**config.mk**
```make
export PLATFORM = ihp-sg13g2
export DESIGN_NAME = alu_seq
export DESIGN_NICKNAME = d
export VERILOG_FILES = /design/src/rtl/alu_pkg.sv /design/src/rtl/alu_muldiv_iter.sv /design/src/rtl/alu_seq.sv
export SDC_FILE = /design/constraint.sdc
export NUM_CORES = 1
export LEC_CHECK = 0
export ABC_AREA = 1
export BUFFER_PORTS_ARGS = -buffer_cell sg13g2_buf_1
export CORE_AREA = 24 24 260 263
export CTS_CLUSTER_SIZE = 7
export DETAILED_ROUTE_END_ITERATION = 8
export DIE_AREA = 0 0 284 287
export PLACE_DENSITY = 0.5
export SLEW_MARGIN = 20
export SYNTH_ARGS = -nofsm -noshare
export SYNTH_HDL_FRONTEND = slang
export SYNTH_SLANG_ARGS = --single-unit
export TNS_END_PERCENT = 1
```
**constraint.sdc**
```tcl
create_clock -name clk -period 3.05 [get_ports clk]
set_input_delay 0.305 -clock clk [delete_from_list [all_inputs] [get_ports clk]]
set_output_delay 0.305 -clock clk [all_outputs]
set_load 0.02 [all_outputs]
```
**src/rtl/alu_pkg.sv**
```systemverilog
// Shared op codes, FSM state encoding and op classification for the sequential ALU.
package alu_pkg;

    localparam int unsigned OPW = 4;

    localparam logic [OPW-1:0] OP_AND  = 4'd0;
    localparam logic [OPW-1:0] OP_OR   = 4'd1;
    localparam logic [OPW-1:0] OP_NOR  = 4'd2;
    localparam logic [OPW-1:0] OP_ADD  = 4'd3;
    localparam logic [OPW-1:0] OP_SUB  = 4'd4;
    localparam logic [OPW-1:0] OP_SLT  = 4'd5;
    localparam logic [OPW-1:0] OP_SLL  = 4'd6;
    localparam logic [OPW-1:0] OP_SRL  = 4'd7;
    localparam logic [OPW-1:0] OP_MUL  = 4'd8;
    localparam logic [OPW-1:0] OP_DIVU = 4'd9;
    localparam logic [OPW-1:0] OP_REMU = 4'd10;

    typedef enum logic [1:0] {
        IDLE = 2'd0,
        CALC = 2'd1,
        DONE = 2'd2
    } state_e;

    // True for ops that run through the iterative multiplier/divider.
    function automatic logic is_multicycle(input logic [OPW-1:0] op);
        return (op == OP_MUL) || (op == OP_DIVU) || (op == OP_REMU);
    endfunction

endpackage

```
**src/rtl/alu_muldiv_iter.sv**
```systemverilog
// WIDTH-step shift-add multiplier / restoring divider on one 2*WIDTH accumulator.
// Result outputs show the accumulator after the current step, so they are
// final in the cycle where last is high.
module alu_muldiv_iter
    import alu_pkg::*;
#(
    parameter int unsigned WIDTH = 16
) (
    input  logic             clk,
    input  logic             rst,
    input  logic             load,
    input  logic [OPW-1:0]   op,
    input  logic [WIDTH-1:0] a,
    input  logic [WIDTH-1:0] b,
    output logic [WIDTH-1:0] prod_lo,
    output logic             prod_hi_nz,
    output logic [WIDTH-1:0] quot,
    output logic [WIDTH-1:0] rem,
    output logic             last
);

    localparam int unsigned CW = $clog2(WIDTH);

    logic [2*WIDTH-1:0] r_acc;
    logic [WIDTH-1:0]   r_b;
    logic [CW-1:0]      r_cnt;
    logic               r_run;
    logic               r_mul;

    logic [WIDTH:0]     w_sum;
    logic [WIDTH:0]     w_shl;
    logic [WIDTH:0]     w_diff;
    logic [2*WIDTH-1:0] w_mul_nxt;
    logic [2*WIDTH-1:0] w_div_nxt;
    logic [2*WIDTH-1:0] w_acc_nxt;

    // One multiply step (add-then-shift-right) and one restoring divide step.
    always_comb begin
        w_sum     = {1'b0, r_acc[2*WIDTH-1:WIDTH]} + {1'b0, r_b};
        w_mul_nxt = r_acc[0] ? {w_sum, r_acc[WIDTH-1:1]}
                             : {1'b0, r_acc[2*WIDTH-1:1]};
        w_shl     = r_acc[2*WIDTH-1:WIDTH-1];
        w_diff    = w_shl - {1'b0, r_b};
        w_div_nxt = w_diff[WIDTH] ? {w_shl[WIDTH-1:0], r_acc[WIDTH-2:0], 1'b0}
                                  : {w_diff[WIDTH-1:0], r_acc[WIDTH-2:0], 1'b1};
        w_acc_nxt = r_mul ? w_mul_nxt : w_div_nxt;
    end

    assign prod_lo    = w_acc_nxt[WIDTH-1:0];
    assign prod_hi_nz = |w_acc_nxt[2*WIDTH-1:WIDTH];
    assign quot       = w_acc_nxt[WIDTH-1:0];
    assign rem        = w_acc_nxt[2*WIDTH-1:WIDTH];
    assign last       = r_run && (r_cnt == '0);

    // Operand load and per-cycle iteration with step counter.
    always_ff @(posedge clk) begin
        if (rst) begin
            r_acc <= '0;
            r_b   <= '0;
            r_cnt <= '0;
            r_run <= 1'b0;
            r_mul <= 1'b0;
        end else if (load) begin
            r_mul <= (op == OP_MUL);
            r_acc <= (op == OP_MUL) ? {{WIDTH{1'b0}}, b} : {{WIDTH{1'b0}}, a};
            r_b   <= (op == OP_MUL) ? a : b;
            r_cnt <= CW'(WIDTH - 1);
            r_run <= 1'b1;
        end else if (r_run) begin
            r_acc <= w_acc_nxt;
            r_cnt <= r_cnt - 1'b1;
            if (r_cnt == '0) begin
                r_run <= 1'b0;
            end
        end
    end

endmodule

```
**src/rtl/alu_seq.sv**
```systemverilog
// Sequential ALU: single-cycle logic/arith/shift ops plus iterative MUL/DIVU/REMU
// behind a start/done handshake with busy.
module alu_seq
    import alu_pkg::*;
#(
    parameter int unsigned WIDTH = 16
) (
    input  logic             clk,
    input  logic             rst,
    input  logic             start,
    input  logic [OPW-1:0]   op,
    input  logic [WIDTH-1:0] a,
    input  logic [WIDTH-1:0] b,
    output logic             busy,
    output logic             done,
    output logic [WIDTH-1:0] r,
    output logic             zero,
    output logic             ovfl,
    output logic             div0
);

    localparam int unsigned SHW = $clog2(WIDTH);

    state_e           r_state;
    state_e           w_state_nxt;
    logic [OPW-1:0]   r_op;
    logic             r_busy;
    logic             r_done;
    logic [WIDTH-1:0] r_r;
    logic             r_zero;
    logic             r_ovfl;
    logic             r_div0;

    logic [WIDTH-1:0] w_sum;
    logic [WIDTH-1:0] w_diff;
    logic [WIDTH-1:0] w_res;
    logic             w_ovfl;
    logic             w_div0;
    logic             w_go_calc;
    logic             w_go_single;

    logic [WIDTH-1:0] w_prod_lo;
    logic             w_prod_hi_nz;
    logic [WIDTH-1:0] w_quot;
    logic [WIDTH-1:0] w_rem;
    logic             w_last;
    logic [WIDTH-1:0] w_it_res;
    logic             w_it_ovfl;

    assign w_sum       = a + b;
    assign w_diff      = a - b;
    assign w_go_calc   = (r_state == IDLE) && start && is_multicycle(op)
                         && ((op == OP_MUL) || (b != '0));
    assign w_go_single = (r_state == IDLE) && start && !w_go_calc;

    // Single-cycle result; DIVU/REMU only reach here with b == 0.
    always_comb begin
        w_res  = '0;
        w_ovfl = 1'b0;
        w_div0 = 1'b0;
        case (op)
            OP_AND:  w_res = a & b;
            OP_OR:   w_res = a | b;
            OP_NOR:  w_res = ~(a | b);
            OP_ADD: begin
                w_res  = w_sum;
                w_ovfl = (a[WIDTH-1] == b[WIDTH-1]) && (w_sum[WIDTH-1] != a[WIDTH-1]);
            end
            OP_SUB: begin
                w_res  = w_diff;
                w_ovfl = (a[WIDTH-1] != b[WIDTH-1]) && (w_diff[WIDTH-1] != a[WIDTH-1]);
            end
            OP_SLT:  w_res = WIDTH'(a < b);
            OP_SLL:  w_res = a << b[SHW-1:0];
            OP_SRL:  w_res = a >> b[SHW-1:0];
            OP_DIVU: begin
                w_res  = '1;
                w_div0 = 1'b1;
            end
            OP_REMU: begin
                w_res  = a;
                w_div0 = 1'b1;
            end
            default: w_res = '0;
        endcase
    end

    // Pick the iterative unit's result for the op in flight.
    always_comb begin
        w_it_res  = '0;
        w_it_ovfl = 1'b0;
        case (r_op)
            OP_MUL: begin
                w_it_res  = w_prod_lo;
                w_it_ovfl = w_prod_hi_nz;
            end
            OP_DIVU: w_it_res = w_quot;
            OP_REMU: w_it_res = w_rem;
            default: w_it_res = '0;
        endcase
    end

    alu_muldiv_iter #(
        .WIDTH (WIDTH)
    ) u_iter (
        .clk        (clk),
        .rst        (rst),
        .load       (w_go_calc),
        .op         (op),
        .a          (a),
        .b          (b),
        .prod_lo    (w_prod_lo),
        .prod_hi_nz (w_prod_hi_nz),
        .quot       (w_quot),
        .rem        (w_rem),
        .last       (w_last)
    );

    // Next-state logic.
    always_comb begin
        w_state_nxt = r_state;
        case (r_state)
            IDLE:    if (w_go_calc) w_state_nxt = CALC;
            CALC:    if (w_last) w_state_nxt = DONE;
            DONE:    w_state_nxt = IDLE;
            default: w_state_nxt = IDLE;
        endcase
    end

    // State register.
    always_ff @(posedge clk) begin
        if (rst) begin
            r_state <= IDLE;
        end else begin
            r_state <= w_state_nxt;
        end
    end

    // Output registers: result and flags only change together with done.
    always_ff @(posedge clk) begin
        if (rst) begin
            r_op   <= '0;
            r_busy <= 1'b0;
            r_done <= 1'b0;
            r_r    <= '0;
            r_zero <= 1'b0;
            r_ovfl <= 1'b0;
            r_div0 <= 1'b0;
        end else begin
            r_done <= 1'b0;
            if (w_go_single) begin
                r_r    <= w_res;
                r_zero <= (w_res == '0);
                r_ovfl <= w_ovfl;
                r_div0 <= w_div0;
                r_done <= 1'b1;
            end else if (w_go_calc) begin
                r_op   <= op;
                r_busy <= 1'b1;
            end else if ((r_state == CALC) && w_last) begin
                r_r    <= w_it_res;
                r_zero <= (w_it_res == '0);
                r_ovfl <= w_it_ovfl;
                r_div0 <= 1'b0;
                r_busy <= 1'b0;
                r_done <= 1'b1;
            end
        end
    end

    assign busy = r_busy;
    assign done = r_done;
    assign r    = r_r;
    assign zero = r_zero;
    assign ovfl = r_ovfl;
    assign div0 = r_div0;

endmodule

```
# Yosys cells after proc, flatten, opt, wreduce, memory -nomap -nowiden
# Index checks and enable logic that the tools add are counted.
dict set report classes {
  n_addsub 5
  n_lt_le_gt_ge 1
  n_eq_ne 21
  n_shift 2
  muxes 36
  bitwise_logic 4
  n_reduce_logical 28
}
# op count
set ops {}
lappend ops {{32-bit two-way mux} 5}
lappend ops {{16-bit one-hot mux with 10 select lines} 1}
lappend ops {{16-bit two-way mux} 5}
lappend ops {{16-bit zero test} 2}
lappend ops {{16-bit one-hot mux with 2 select lines} 1}
lappend ops {{4-bit equality test, second input constant} 6}
lappend ops {{1-bit two-way mux} 18}
lappend ops {{16-bit by 16-bit adder with 17-bit output} 1}
lappend ops {{17-bit by 16-bit subtractor with 17-bit output} 1}
lappend ops {{16-bit adder} 1}
lappend ops {{16-bit bitwise AND} 1}
lappend ops {{4-bit by 3-bit equality test with 1-bit output, second input constant} 4}
lappend ops {{16-bit less-than comparator} 1}
lappend ops {{16-bit inverter} 1}
lappend ops {{16-bit bitwise OR} 1}
lappend ops {{16-bit nonzero test} 1}
lappend ops {{16-bit OR reduction} 1}
lappend ops {{16-bit by 4-bit << shifter with 16-bit output} 1}
lappend ops {{16-bit by 4-bit >> shifter with 16-bit output} 1}
lappend ops {{16-bit subtractor} 1}
lappend ops {{4-bit by 2-bit equality test with 1-bit output, second input constant} 2}
lappend ops {{1-bit logical AND} 8}
lappend ops {{4-bit zero test} 2}
lappend ops {{4-bit two-way mux} 2}
lappend ops {{other kinds (17)} 29}
dict set report word_totals {
  regBits 81
  inputBits 39
  word_cells 110
}

# Depth between registers and ports, before layout
# Gate-level depths: netlist (run 1).
dict set report logic_depth {
  depth_word 9
  mapped_depth 34
  depth_no_buf 32
}

# Modules after synthesis
# A second synthesis (run 1) with hierarchy kept.
dict set report hier_totals {
  hier_cells 1583
  area_unflattened_um2 17347.4
}
# module instances cells_each area_per_inst_um2
set modules_own_cells {}
lappend modules_own_cells {alu_muldiv_iter 1 734 8784.3}
lappend modules_own_cells {alu_seq 1 849 8563.1}

# Least setup slack after synthesis (run 1)
# OpenSTA, ideal clock, no wires.
dict set report synth_path {
  kind {reg-to-reg}
  from {reg u_iter.r_b[0]}
  to {reg r_zero, in the netlist zero}
  setup_ns 0.122
  t_arrival_ns 2.281
  t_required_ns 2.928
  slack_ns 0.647
  path_stages_with_launch 34
  path_buffers 2
  synth_period_minus_slack_ns 2.403
  path_cell_list {dfrbpq_1 buf_16 inv_8 nor2_2 o21ai_1 nand2_2 nand2_2 nand2_2 nand3_1 nand3_1 nand2_2 nand2_2 nand2_2 nand3_1 nand2_2 nand3_1 nand2_2 nand3_1 nand2_2 nand3_1 nand2_2 nand3_1 nand2_2 nor2_2 buf_8 nand2_2 nand3_1 nand2_1 nand2_2 nor2_2 nand2_2 nor2_2 nand3_1 a21oi_2}
}
dict set report synth_between {
  elab_chain_cells 8
  elab_cells_between_ends 10
}
# item line_no
set synth_rtl {}
lappend synth_rtl {{start: declaration} alu_muldiv_iter.sv:25} ;# logic [WIDTH-1:0] r_b;
lappend synth_rtl {{start signal: assignment} alu_muldiv_iter.sv:66} ;# r_b <= (op == OP_MUL) ? a : b;
lappend synth_rtl {{17-bit by 16-bit subtractor with 17-bit output / 16-bit by 16-bit adder with 17-bit output (equally long branches)} {alu_muldiv_iter.sv:43, alu_muldiv_iter.sv:39}}
lappend synth_rtl {{32-bit two-way mux (on tied branches)} {alu_muldiv_iter.sv:44, alu_muldiv_iter.sv:40}}
lappend synth_rtl {{32-bit two-way mux *} alu_muldiv_iter.sv:46} ;# w_acc_nxt = r_mul ? w_mul_nxt : w_div_nxt;
lappend synth_rtl {{16-bit one-hot mux with 2 select lines *} alu_seq.sv:92} ;# case (r_op)
lappend synth_rtl {{16-bit zero test *} alu_seq.sv:162} ;# r_zero <= (w_it_res == '0);
lappend synth_rtl {{1-bit two-way mux *} alu_seq.sv:160} ;# end else if ((r_state == CALC) && w_last) begin
lappend synth_rtl {{1-bit two-way mux *} alu_seq.sv:157} ;# end else if (w_go_calc) begin
lappend synth_rtl {{1-bit two-way mux *} alu_seq.sv:151} ;# if (w_go_single) begin
lappend synth_rtl {{end signal: assignment} alu_seq.sv:153} ;# r_zero <= (w_res == '0);
lappend synth_rtl {{end signal: assignment} alu_seq.sv:162}
lappend synth_rtl {{end: declaration} alu_seq.sv:30} ;# logic r_zero;
# Mark *: on every way between the ends. The rest lies on a longest branch, timed or not. The select of a mux whose other input is x is not followed.
# A chain may end at the register's enable or synchronous reset.

# Worst setup path in the final report (run 1)
# Same ends and word-level chain as after synthesis.

==> results of run 1 <==
==> final cells by class <==
type / count / share of cell area, %
clock buffers: 17 / 3.961
repair buffers: 253 / 10.31
flip-flops and latches: 81 / 21.02
inverters: 160 / 4.690
clock inverters: 15 / 0.4316
multi-input cells: 1184 / 56.47
tie cells: 81 / 3.108
==> Yosys cell counts <==
cell type / instances / area, µm²
a21o_1: 5 / 63.50
a21oi_1: 201 / 1823
a21oi_2: 12 / 174.2
a221oi_1: 25 / 362.9
a22oi_1: 31 / 336.3
and2_1: 5 / 45.36
and3_1: 2 / 25.40
buf_1: 86 / 624.2
buf_16: 1 / 45.36
buf_2: 14 / 127.0
buf_4: 9 / 130.6
buf_8: 6 / 141.5
dfrbpq_1: 81 / 3968
inv_1: 158 / 860.0
inv_2: 1 / 7.258
inv_8: 1 / 18.14
mux2_1: 8 / 145.2
nand2_1: 324 / 2351
nand2_2: 33 / 359.3
nand2b_1: 33 / 299.4
nand2b_2: 1 / 14.52
nand3_1: 103 / 934.4
nand3b_1: 6 / 76.20
nand4_1: 14 / 152.4
nor2_1: 149 / 1081
nor2_2: 9 / 97.98
nor2b_1: 18 / 163.3
nor3_1: 19 / 172.4
nor3_2: 3 / 48.99
nor4_1: 19 / 206.8
o21ai_1: 129 / 1170
tiehi: 1 / 7.258
xnor2_1: 25 / 362.9
xor2_1: 10 / 145.2
==> path summary, 6_finish.rpt <==
path / start / endpoint / slack [ns] / depth (start not counted)
min reg2reg: r_op[2]$_SDFFE_PP0P_ / r_op[2]$_SDFFE_PP0P_ / 0.30 / 1
max: u_iter.r_b[0]$_SDFFE_PP0P_ / zero$_SDFFE_PP0P_ / 0.23 / 32
max reg2reg: u_iter.r_b[0]$_SDFFE_PP0P_ / zero$_SDFFE_PP0P_ / 0.23 / 32
min: rst / r[4]$_SDFFE_PP0P_ / 0.26 / 2
==> cells in the final DEF (no fill, tap or decap), types with 3 or more instances in the layout <==
cell        n
a21o_1      5
a21oi_1   199
a21oi_2    14
a221oi_1   25
a22oi_1    31
and2_1      5
buf_1     231
buf_16     16
buf_2      10
buf_4      11
dfrbpq_1   76
dfrbpq_2    5
inv_1     172
mux2_1      8
nand2_1   320
nand2_2    37
nand2b_1   33
nand3_1   103
nand3b_1    6
nand4_1    14
nor2_1    149
nor2_2      9
nor2b_1    18
nor3_1     19
nor3_2      3
nor4_1     15
nor4_2      4
o21ai_1   129
tiehi      81
xnor2_1    25
xor2_1     10
==> where the power goes <==
part | total [mW] | switching [mW] | internal [mW]
registers | 1.53 | 0.0317 | 1.50
logic | 0.905 | 0.579 | 0.325
clock network | 1.18 | 0.373 | 0.800
total | 3.61 | 0.984 | 2.62
==> timing repair <==
| item | 4_1_cts | 5_1_grt |
|---|---|---|
| resized for setup | 0 | 19 |
| endpoints found under the setup margin | 2 | 19 |
| cloned | 0 | 0 |
| pin swaps | 0 | 17 |
| setup buffers | 4 | 38 |
==> flip-flops by register name, indices dropped and copies added (netlist names), 2 cells and up <==
signal,cells
u_iter.r_b,16
r_state,2
u_iter.r_acc,32
u_iter.r_cnt,4
r_op,4
r,16
==> metal layers <==
layer | GRT usage [%] | wire (µm) | up-vias
Metal3 | 13.76 | 23750 | 363
Metal5 | 0 | 36 | -
Metal4 | 0.2121 | 2706 | 7
Metal1 | - | - | 5574
Metal2 | 18.89 | 24060 | 5102
==> worst max-delay path: cells and delay by family, from the launching register on <==
family / cells / cell delay, ns
buffers and inverters: 2 / 0.15
AOI/OAI and AO/OA: 2 / 0.20
DFF: 1 / 0.23
and+or+nand+nor: 28 / 2.09
==> cells by family (layout without fill, tap and decap cells) <==
group                     Yosys count  in the layout  synth area share (%)
xor gates and xnor gates           35             35                 3.071
DFF                                81             81                 23.99
and+or+nand+nor                   738            738                 36.45
muxes                               8              8                0.8774
AOI/OAI and AO/OA                 403            403                 23.76
buffers and inverters             276            445                 11.81
other                               1             81               0.04387
==> out/summary.txt, run 1 <==
CTS Hold Buffers Added: 0
Cell Area, Placed: 0.01762 mm²
Min Hold Slack: 0.2603 ns
# Taps: 0
Initial Util: 29.95%
Final Hold Viols: 0
TritonCTS clock tree: done
Maximum VDD drop: 12.58 mV
Yosys warning count: 1
Final setup fails: 0
HP Class: in -> reg
Clock transition at path regs: 0.03 ns
ANT cells: 0
Tot Pwr: 3.612 mW
Post-route cell area: 0.01892 mm²
Detail Route Antenna Nets: 0
Total power per unit cell area: 190.9 mW/mm²
Drt wl/cell: 28.23 µm
Residual DRC: 0
Leakage: 2303 nW
Placed cell count: 1718
Slew headroom: 82.64%
Clk root buf: buf_8
Largest net degree at the start of global routing: 17
Critical path class: reg -> reg
Status: finished with violations
Final period utilization: 92.58%
Post-synthesis sequential area ratio: 23.99%
Final WS setup: 0.2262 ns
Multi-input logic area: 0.01068 mm²
Inserted Clock Buffers: 17
Die span in y: 287 µm
Yosys reg bits: 81
Share of layout cells above drive strength 1: 6.421%
Setup TNS: 0 ns
I/O pin cnt: 60
Final core utilization: 34.25%
Nets: 1817
Initial DRT Pass Iterations: 5
CP max stage delay: 0.23 ns
Place WS: -0.02528 ns
Area growth, synth to finish: 14.35%
Critical Path Fanout Max: 6
Worst skew pair latency: 0.30 ns
Reg area: 0.003977 mm²
Synth Cell Area: 0.01654 mm²
Fin crit period: 2.824 ns
Vias in the first global route: 10856
Die width: 284 µm
Total grt overflow: 0
Critical Path RT: 3.23 ns
Cell mode on critical path: nand2_2
Maxcap violations: 0
Post-Synthesis Cells: 1542
Clk_skew: 0.007309 ns
HPWL after detailed placement: 42.35 mm
Worst setup SP type: register
Vias per inst: 6.168
First-pass GRT wire length: 75.28 mm
Critical-path cell with the highest stage delay: dfrbpq_2
Distinct cells, synth: 34
Htree depth: 4
Fmax: 354.1 MHz
Arrival time worst endpoint: 3.00 ns
Fin cells: 1791
Die area: 0.08151 mm²
Fillers: 3891
Antenna violations before repair: 0
# port buffers: 59
Detailed Route Iter0 Violations: 833
Total Wirelength: 50.55 mm
TritonCTS Sinks: 81
CTS max path bufs: 2
Via Count: 11046
Routability cong.: 0.5231
Final Max Tran Viols: 0
Worst-Margin Slew: 0.4352 ns
Avg Inst Size Synth: 10.73 µm²
All-Layer GR Usage: 8.082%
Core area: 0.05523 mm²
Failing checks: fanout limit
Max-fanout violation count: 1
Rows: 62
Setup crit end kind: register
Note: power is estimated with default switching activity, not from simulation.
==> inputs of run 2 (changes only) <==
--- a/config.mk
+++ b/config.mk
@@ -7,11 +7,11 @@
 export LEC_CHECK = 0
 export ABC_AREA = 1
 export BUFFER_PORTS_ARGS = -buffer_cell sg13g2_buf_1
-export CORE_AREA = 24 24 260 263
+export CORE_AREA = 24 24 237 240
 export CTS_CLUSTER_SIZE = 7
 export DETAILED_ROUTE_END_ITERATION = 8
-export DIE_AREA = 0 0 284 287
-export PLACE_DENSITY = 0.5
+export DIE_AREA = 0 0 261 264
+export PLACE_DENSITY = 0.58
 export SLEW_MARGIN = 20
 export SYNTH_ARGS = -nofsm -noshare
 export SYNTH_HDL_FRONTEND = slang
==> run 2 against run 1 <==
The run still ends with fanout limit unresolved. Worst setup slack worse by 0.026 ns. Maximum frequency is 0.90% lower. Critical endpoint is now u_iter.r_acc[30]$_SDFFE_PP0P_. Critical path depth is 1 higher. Largest cell class unchanged. Sequential cell count stayed put. Power hardly changed.
==> out/summary.txt, run 2 (synthesized netlist as in run 1, its figures left out) <==
Fin crit period: 2.849 ns (+0.02567 ns)
Vias per inst: 6.189 (+0.35%)
HPWL after detailed placement: 40.41 mm (-4.6%)
Total grt overflow: 0 (unchanged)
Worst skew pair latency: 0.30 ns (about the same)
Commonest non-fill, non-tap cell in the layout: nand2_1
Final core utilization: 41.76% (+7.5 points)
Reg with most FFs: u_iter.r_acc
ANT cells: 0 (unchanged)
Final setup fails: 0 (unchanged)
Drt wl/cell: 27.40 µm (-2.9%)
I/O pin cnt: 60 (unchanged)
Via Count: 11017 (-0.26%)
Min Hold Slack: 0.2274 ns (-0.03289 ns)
Max reg flops: 32 (unchanged)
Maximum VDD drop: 9.850 mV (-22%)
Final Hold Viols: 0 (unchanged)
Core area: 0.04501 mm² (-19%)
CP max stage delay: 0.23 ns (about the same)
Critical Path Fanout Max: 6 (unchanged)
Failing checks: fanout limit
Worst setup SP type: register
Fmax: 350.9 MHz (-0.90%)
RSZ-0062 raised after global routing: true
Share of layout cells above drive strength 1: 5.955% (-0.47 points)
Initial DRT Pass Iterations: 4 (-1)
Leakage: 1681 nW (-27%)
Cell mode on critical path: nand2_2
Die width: 261 µm (-8.1%)
Die span in y: 264 µm (-8.0%)
Setup crit end kind: register
Final Max Tran Viols: 0 (unchanged)
Clk root buf: buf_8
HP Class: in -> reg
Arrival time worst endpoint: 3.02 ns (+0.02 ns)
Area growth, synth to finish: 13.61%
Critical path class: reg -> reg
Critical Path RT: 3.22 ns (about the same)
# port buffers: 59 (unchanged)
# Taps: 0 (unchanged)
Total power per unit cell area: 192.3 mW/mm² (+0.72%)
Status: finished with violations
Residual DRC: 0 (unchanged)
All-Layer GR Usage: 9.229% (+1.1 points)
Largest net degree at the start of global routing: 17 (unchanged)
Detail Route Antenna Nets: 0 (unchanged)
First-pass GRT wire length: 73.19 mm (-2.8%)
Antenna violations before repair: 0 (unchanged)
Rows: 56 (-9.7%)
Clock transition at path regs: 0.03 ns (about the same)
Setup TNS: 0 ns (unchanged)
CTS max path bufs: 2 (unchanged)
Routability cong.: 0.5355 (+2.4%)
TritonCTS clock tree: done
Slew headroom: 83.03% (+0.39 points)
Worst-Margin Slew: 0.4255 ns (-0.009663 ns)
Final period utilization: 93.42% (+0.84 points)
Most frequent cells in the layout: nand2_1, buf_1, a21oi_1, inv_1, nor2_1
Die area: 0.06890 mm² (-15%)
TritonCTS Sinks: 81 (unchanged)
Inserted Clock Buffers: 17 (unchanged)
Initial Util: 36.75% (+6.8 points)
Clk_skew: 0.006708 ns (-0.0006016 ns)
Vias in the first global route: 10596 (-2.4%)
Nets: 1806 (-0.61%)
Critical-path cell with the highest stage delay: dfrbpq_2
Detailed Route Iter0 Violations: 707 (-15%)
Maxcap violations: 0 (unchanged)
Total Wirelength: 48.77 mm (-3.5%)
Htree depth: 4 (unchanged)
CTS Hold Buffers Added: 0 (unchanged)
Max-fanout violation count: 1 (unchanged)
==> run 2: changes by cell type in the layout (fill, tap and decap cells not counted), sizes merged <==
cell and delta:
buf -11
==> run 2: final timing paths <==
check / slack [ns] / cells after the start / from / endpoint
worst max-delay path: 0.20 / 33 / u_iter.r_b[0]$_SDFFE_PP0P_ / u_iter.r_acc[30]$_SDFFE_PP0P_
worst min register to register: 0.31 / 2 / busy$_SDFFE_PP0P_ / busy$_SDFFE_PP0P_
worst max register to register: 0.20 / 33 / u_iter.r_b[0]$_SDFFE_PP0P_ / u_iter.r_acc[30]$_SDFFE_PP0P_
worst min-delay path: 0.23 / 2 / rst / done$_SDFF_PP0_
==> run 2: power breakdown <==
group          switching (mW)  internal (mW)
sequential             0.0310           1.50
clock                   0.375          0.800
combinational           0.579          0.327
total                   0.985           2.63
==> run 2: layout make-up <==
type                            count  area, µm²
Multi-Input combinational cell   1184      10650
Fill cell                        3035      26220
Clock buffer                       17      749.3
Tie cell                           81      587.9
Timing Repair Buffer              242       1863
Clock inverter                     15      81.65
Inverter                          160      887.2
Sequential cell                    81       3975
==> run 2: metrics by stage <==
stage | total power [mW] | cells | instance area, µm² | setup slack, ns
floorplan | 2.093 | 1622 | 17120 | 0.6467
global placement | 2.317 | 1700 | 17490 | 0.03164
detailed placement | 2.320 | 1700 | 17490 | 0.01178
CTS | 3.518 | 1737 | 18380 | 0.01014
global route | 3.775 | 1780 | 18800 | -0.09635
finish | 3.614 | 1780 | 18800 | 0.2006
==> run 2: metal layers <==
metal / part of all wire, % / global-route usage [%] / wire length, µm
Metal2: 48 / 21.94 / 23320
Metal3: 47 / 15.48 / 22770
Metal4: 5.5 / 0.1831 / 2661
Metal5: 0.039 / 0 / 19
==> run 2: repair_timing <==
item / CTS / global route
setup buffers: 5 / 44
resized for setup: 0 / 20
gates cloned: 0 / 0
setup endpoints to repair: 1 / 12
hold endpoints to repair: 0 / 0
pin swaps: 0 / 13
==> run 2: critical path: cells and delay by family (launching register included) <==
kind	cells	cell delay [ns]
AND/OR/NAND/NOR	24	1.75
buffers and inverters	7	0.51
AO/OA/AOI/OAI	2	0.22
flip-flops	1	0.23
==> inputs of run 3 (changes only) <==
--- a/config.mk
+++ b/config.mk
@@ -5,12 +5,11 @@
 export SDC_FILE = /design/constraint.sdc
 export NUM_CORES = 1
 export LEC_CHECK = 0
-export ABC_AREA = 1
 export BUFFER_PORTS_ARGS = -buffer_cell sg13g2_buf_1
-export CORE_AREA = 24 24 237 240
+export CORE_AREA = 24 24 259 262
 export CTS_CLUSTER_SIZE = 7
 export DETAILED_ROUTE_END_ITERATION = 8
-export DIE_AREA = 0 0 261 264
+export DIE_AREA = 0 0 283 286
 export PLACE_DENSITY = 0.58
 export SLEW_MARGIN = 20
 export SYNTH_ARGS = -nofsm -noshare
==> constraint.sdc (replaced) <==
create_clock -name clk -period 3.05 [get_ports clk]
set_input_delay 0.305 -clock clk [delete_from_list [all_inputs] [get_ports clk]]
set_output_delay 0.305 -clock clk [all_outputs]
set_load 0.05 [all_outputs]
==> run 3 against run 2 <==
The flow still finishes with violations (fanout limit). Global-route usage rose by 0.15 points. Area after synthesis rose by 22%. Routed wire length rose by 20%. Sequential cell count did not move. Register-to-register slack got worse by 0.06 ns. Maximum frequency fell by 2.1%. First-iteration DRC count rose by 63%. Combinational power rose by 15%. Sequential power barely moved. Cell count rose by 8.8%. Highest routed layer unchanged.
==> out/summary.txt, run 3 <==
Inserted Clock Buffers: 17 (unchanged)
Largest net degree at the start of global routing: 17 (unchanged)
Die width: 283 µm (+8.4%)
Metal2 WL: 27.70 mm (+19%)
# Taps: 0 (unchanged)
Worst-Margin Slew: 0.5005 ns (+0.07499 ns)
Share of layout cells above drive strength 1: 1.860% (-4.1 points)
Fin crit period: 2.912 ns (+0.06212 ns)
Area share of the largest cell type after synthesis: 19.59% (-4.4 points)
Reg2reg setup slack: 0.14 ns (-0.06 ns)
Fin cells: 1936 (+8.8%)
Min Hold Slack: 0.2831 ns (+0.05572 ns)
Setup crit end kind: register
Clk_skew: 0.008748 ns (+0.002040 ns)
CP Cell Sequence: a22oi_1 -> o21ai_1 -> nand3_1 -> a221oi_1 -> o21ai_1 -> a21oi_2 -> a22oi_1 -> a221oi_1 -> nand3b_1 -> nand4_1 -> and3_1 -> nand4_1 -> or4_1 -> o21ai_1
Worst skew pair latency: 0.31 ns (about the same)
Total power per unit cell area: 170.9 mW/mm² (-11%)
Fillers: 3714 (+22%)
Top delay family on crit path: compound AO/OA/AOI/OAI gates
Distinct cells, synth: 35 (+2.9%)
Critical R2R Capture: zero$_SDFFE_PP0P_
Via Count: 13236 (+20%)
Status: finished with violations
Yosys warning count: 1 (unchanged)
Leakage: 2107 nW (+25%)
Largest area contributor in the netlist: dfrbpq_1
Largest family of logic cells by synthesized area: simple AND/OR/NAND/NOR gates
All-Layer GR Usage: 9.384% (+0.15 points)
Post-synth top flop: dfrbpq_1
# port buffers: 59 (unchanged)
Htree depth: 4 (unchanged)
Post-Synthesis Cells: 1748 (+13%)
Xor/xnor share of the synthesized area: 5.376% (+2.3 points)
Critical Path RT: 3.22 ns (about the same)
Final core utilization: 40.17% (-1.6 points)
Nets: 1962 (+8.6%)
Detail Route Antenna Nets: 0 (unchanged)
Max reg flops: 32 (unchanged)
RSZ-0062 raised after global routing: false
Avg Inst Size Synth: 11.59 µm² (+8.0%)
I/O pin cnt: 60 (unchanged)
Routed wl Metal4: 4.774 mm (+79%)
Reg with most FFs: u_iter.r_acc
ANT cells: 0 (unchanged)
Top post-synthesis cells by area: dfrbpq_1, nor2_1, o21ai_1
Commonest cells in the netlist: nor2_1, buf_1, o21ai_1
Fmax: 343.5 MHz (-2.1%)
DR WL Metal3: 25.95 mm (+14%)
Detailed Route Iter0 Violations: 1149 (+63%)
Maximum VDD drop: 2.663 mV (-73%)
HP Class: in -> reg
Residual DRC: 0 (unchanged)
Worst setup SP type: register
Post-synthesis compound-gate area fraction: 21.73% (-2.0 points)
Commonest non-fill, non-tap cell in the layout: buf_1
Clock transition at path regs: 0.03 ns (about the same)
Hold path start: op[0]
Cell mode on critical path: o21ai_1
Area growth, synth to finish: 9.111%
TritonCTS Sinks: 81 (unchanged)
Die area: 0.08094 mm² (+17%)
Reg area: 0.003968 mm² (-0.18%)
Simple-gate share of the synthesized area: 32.85% (-3.6 points)
Final Max Tran Viols: 0 (unchanged)
Post-synthesis sequential area ratio: 19.59% (-4.4 points)
Mux contribution to synthesized area: 9.847% (+9.0 points)
Reg-to-Reg Start: u_iter.r_acc[16]$_SDFFE_PP0P_
Maxcap violations: 0 (unchanged)
Most frequent cells in the layout: buf_1, nor2_1, o21ai_1, nand2_1, a21oi_1
Arrival time worst endpoint: 3.09 ns (+0.07 ns)
Multi-input logic area: 0.01415 mm² (+33%)
Rows: 62 (+11%)
Critical-path cell with the highest stage delay: a221oi_1
HPWL after detailed placement: 48.83 mm (+21%)
Vias per inst: 6.837 (+10%)
CP Buf/Inv Count: 0 (-7)
First-pass GRT wire length: 88.47 mm (+21%)
Yosys reg bits: 81 (unchanged)
Drt wl/cell: 30.25 µm (+10%)
Total Wirelength: 58.56 mm (+20%)
Hold path cells: 3 (+1)
Initial DRT Pass Iterations: 5 (+1)
Critical path class: reg -> reg
Critical Path Fanout Max: 7 (+1)
Core area: 0.05501 mm² (+22%)
Final setup fails: 0 (unchanged)
Clk root buf: buf_8
CTS max path bufs: 2 (unchanged)
Synth Cell Area: 0.02025 mm² (+22%)
Final period utilization: 95.46% (+2.0 points)
Placed cell count: 1898 (+12%)
Routability cong.: 0.5333 (-0.41%)
Slew headroom: 80.04% (-3.0 points)
R2R depth: 14 (-58%)
Vias in the first global route: 12603 (+19%)
Die span in y: 286 µm (+8.3%)
Antenna violations before repair: 0 (unchanged)
Final Hold Viols: 0 (unchanged)
CP max stage delay: 0.31 ns (+0.08 ns)
Count leader, synth: nor2_1
Total grt overflow: 0 (unchanged)
Failing checks: fanout limit
Hold endpoint: r_op[0]$_SDFFE_PP0P_
TritonCTS clock tree: done
Initial Util: 36.82% (+0.062 points)
Max-fanout violation count: 1 (unchanged)
[run 3: layer usage]
layer,GRT usage [%],part of all wire [%],vias up
Metal1,-,-,6395
Metal2,23.07,47,6190
Metal3,14.62,44,628
Metal4,0.8409,8.2,23
Metal5,0,0.23,-
[run 3: final cells by class]
cell class                 count  share of cell area (%)
clock inverter                15                  0.3695
multi-input combinational   1381                   64.02
clock buffer                  17                   3.391
timing repair buffer         306                   10.25
inverter                      55                   1.355
tie                           81                   2.660
sequential                    81                   17.96
[run 3: worst reg2reg max path: cells and delay by family, from the launching register on]
| family | cells | stage delay, ns |
|---|---|---|
| AOI/OAI and AO/OA | 8 | 1.57 |
| DFF | 1 | 0.26 |
| and+or+nand+nor | 6 | 0.96 |
[run 3: worst max-delay path by stage]
stage | from | end | cells past startpoint
after floorplan | u_iter.r_b[0]$_SDFFE_PP0P_ | zero$_SDFFE_PP0P_ | 20
after global placement | b[0] | zero$_SDFFE_PP0P_ | 18
after detailed placement | b[0] | zero$_SDFFE_PP0P_ | 18
after CTS | u_iter.r_b[0]$_SDFFE_PP0P_ | zero$_SDFFE_PP0P_ | 14
after global routing | u_iter.r_b[7]$_SDFFE_PP0P_ | zero$_SDFFE_PP0P_ | 15
final | u_iter.r_acc[16]$_SDFFE_PP0P_ | zero$_SDFFE_PP0P_ | 14
[run 3: cells by family after synthesis]
logic type,after synthesis
AND/OR/NAND/NOR,782
AO/OA/AOI/OAI,435
buffers and inverters,285
multiplexers,89
flip-flops,81
XOR/XNOR,75
other,1
[run 3: repair_timing]
item / 4_1_cts / 5_1_grt
gates resized for setup: 0 / 1
setup endpoints to repair: 0 / 4
setup buffers: 0 / 6
hold endpoints to repair: 0 / 0
hold buffers: 0 / 0
[run 3: stage by stage]
stage | setup slack, ns | area, µm² | setup TNS, ns | power, mW
2_1_floorplan | 0.6047 | 20830 | 0 | 2.315
3_3_place_gp | 0.03501 | 21210 | 0 | 2.561
3_5_place_dp | -0.03276 | 21210 | -0.03276 | 2.566
4_1_cts | 0.1064 | 22040 | 0 | 3.774
5_1_grt | 0.01683 | 22100 | 0 | 3.947
6_report | 0.1384 | 22100 | 0 | 3.776
[run 3: report_power, final]
part | total (mW) | internal (mW) | switching, mW
Sequential | 1.54 | 1.50 | 0.0351
Combinational | 1.04 | 0.392 | 0.650
Clock | 1.20 | 0.800 | 0.394
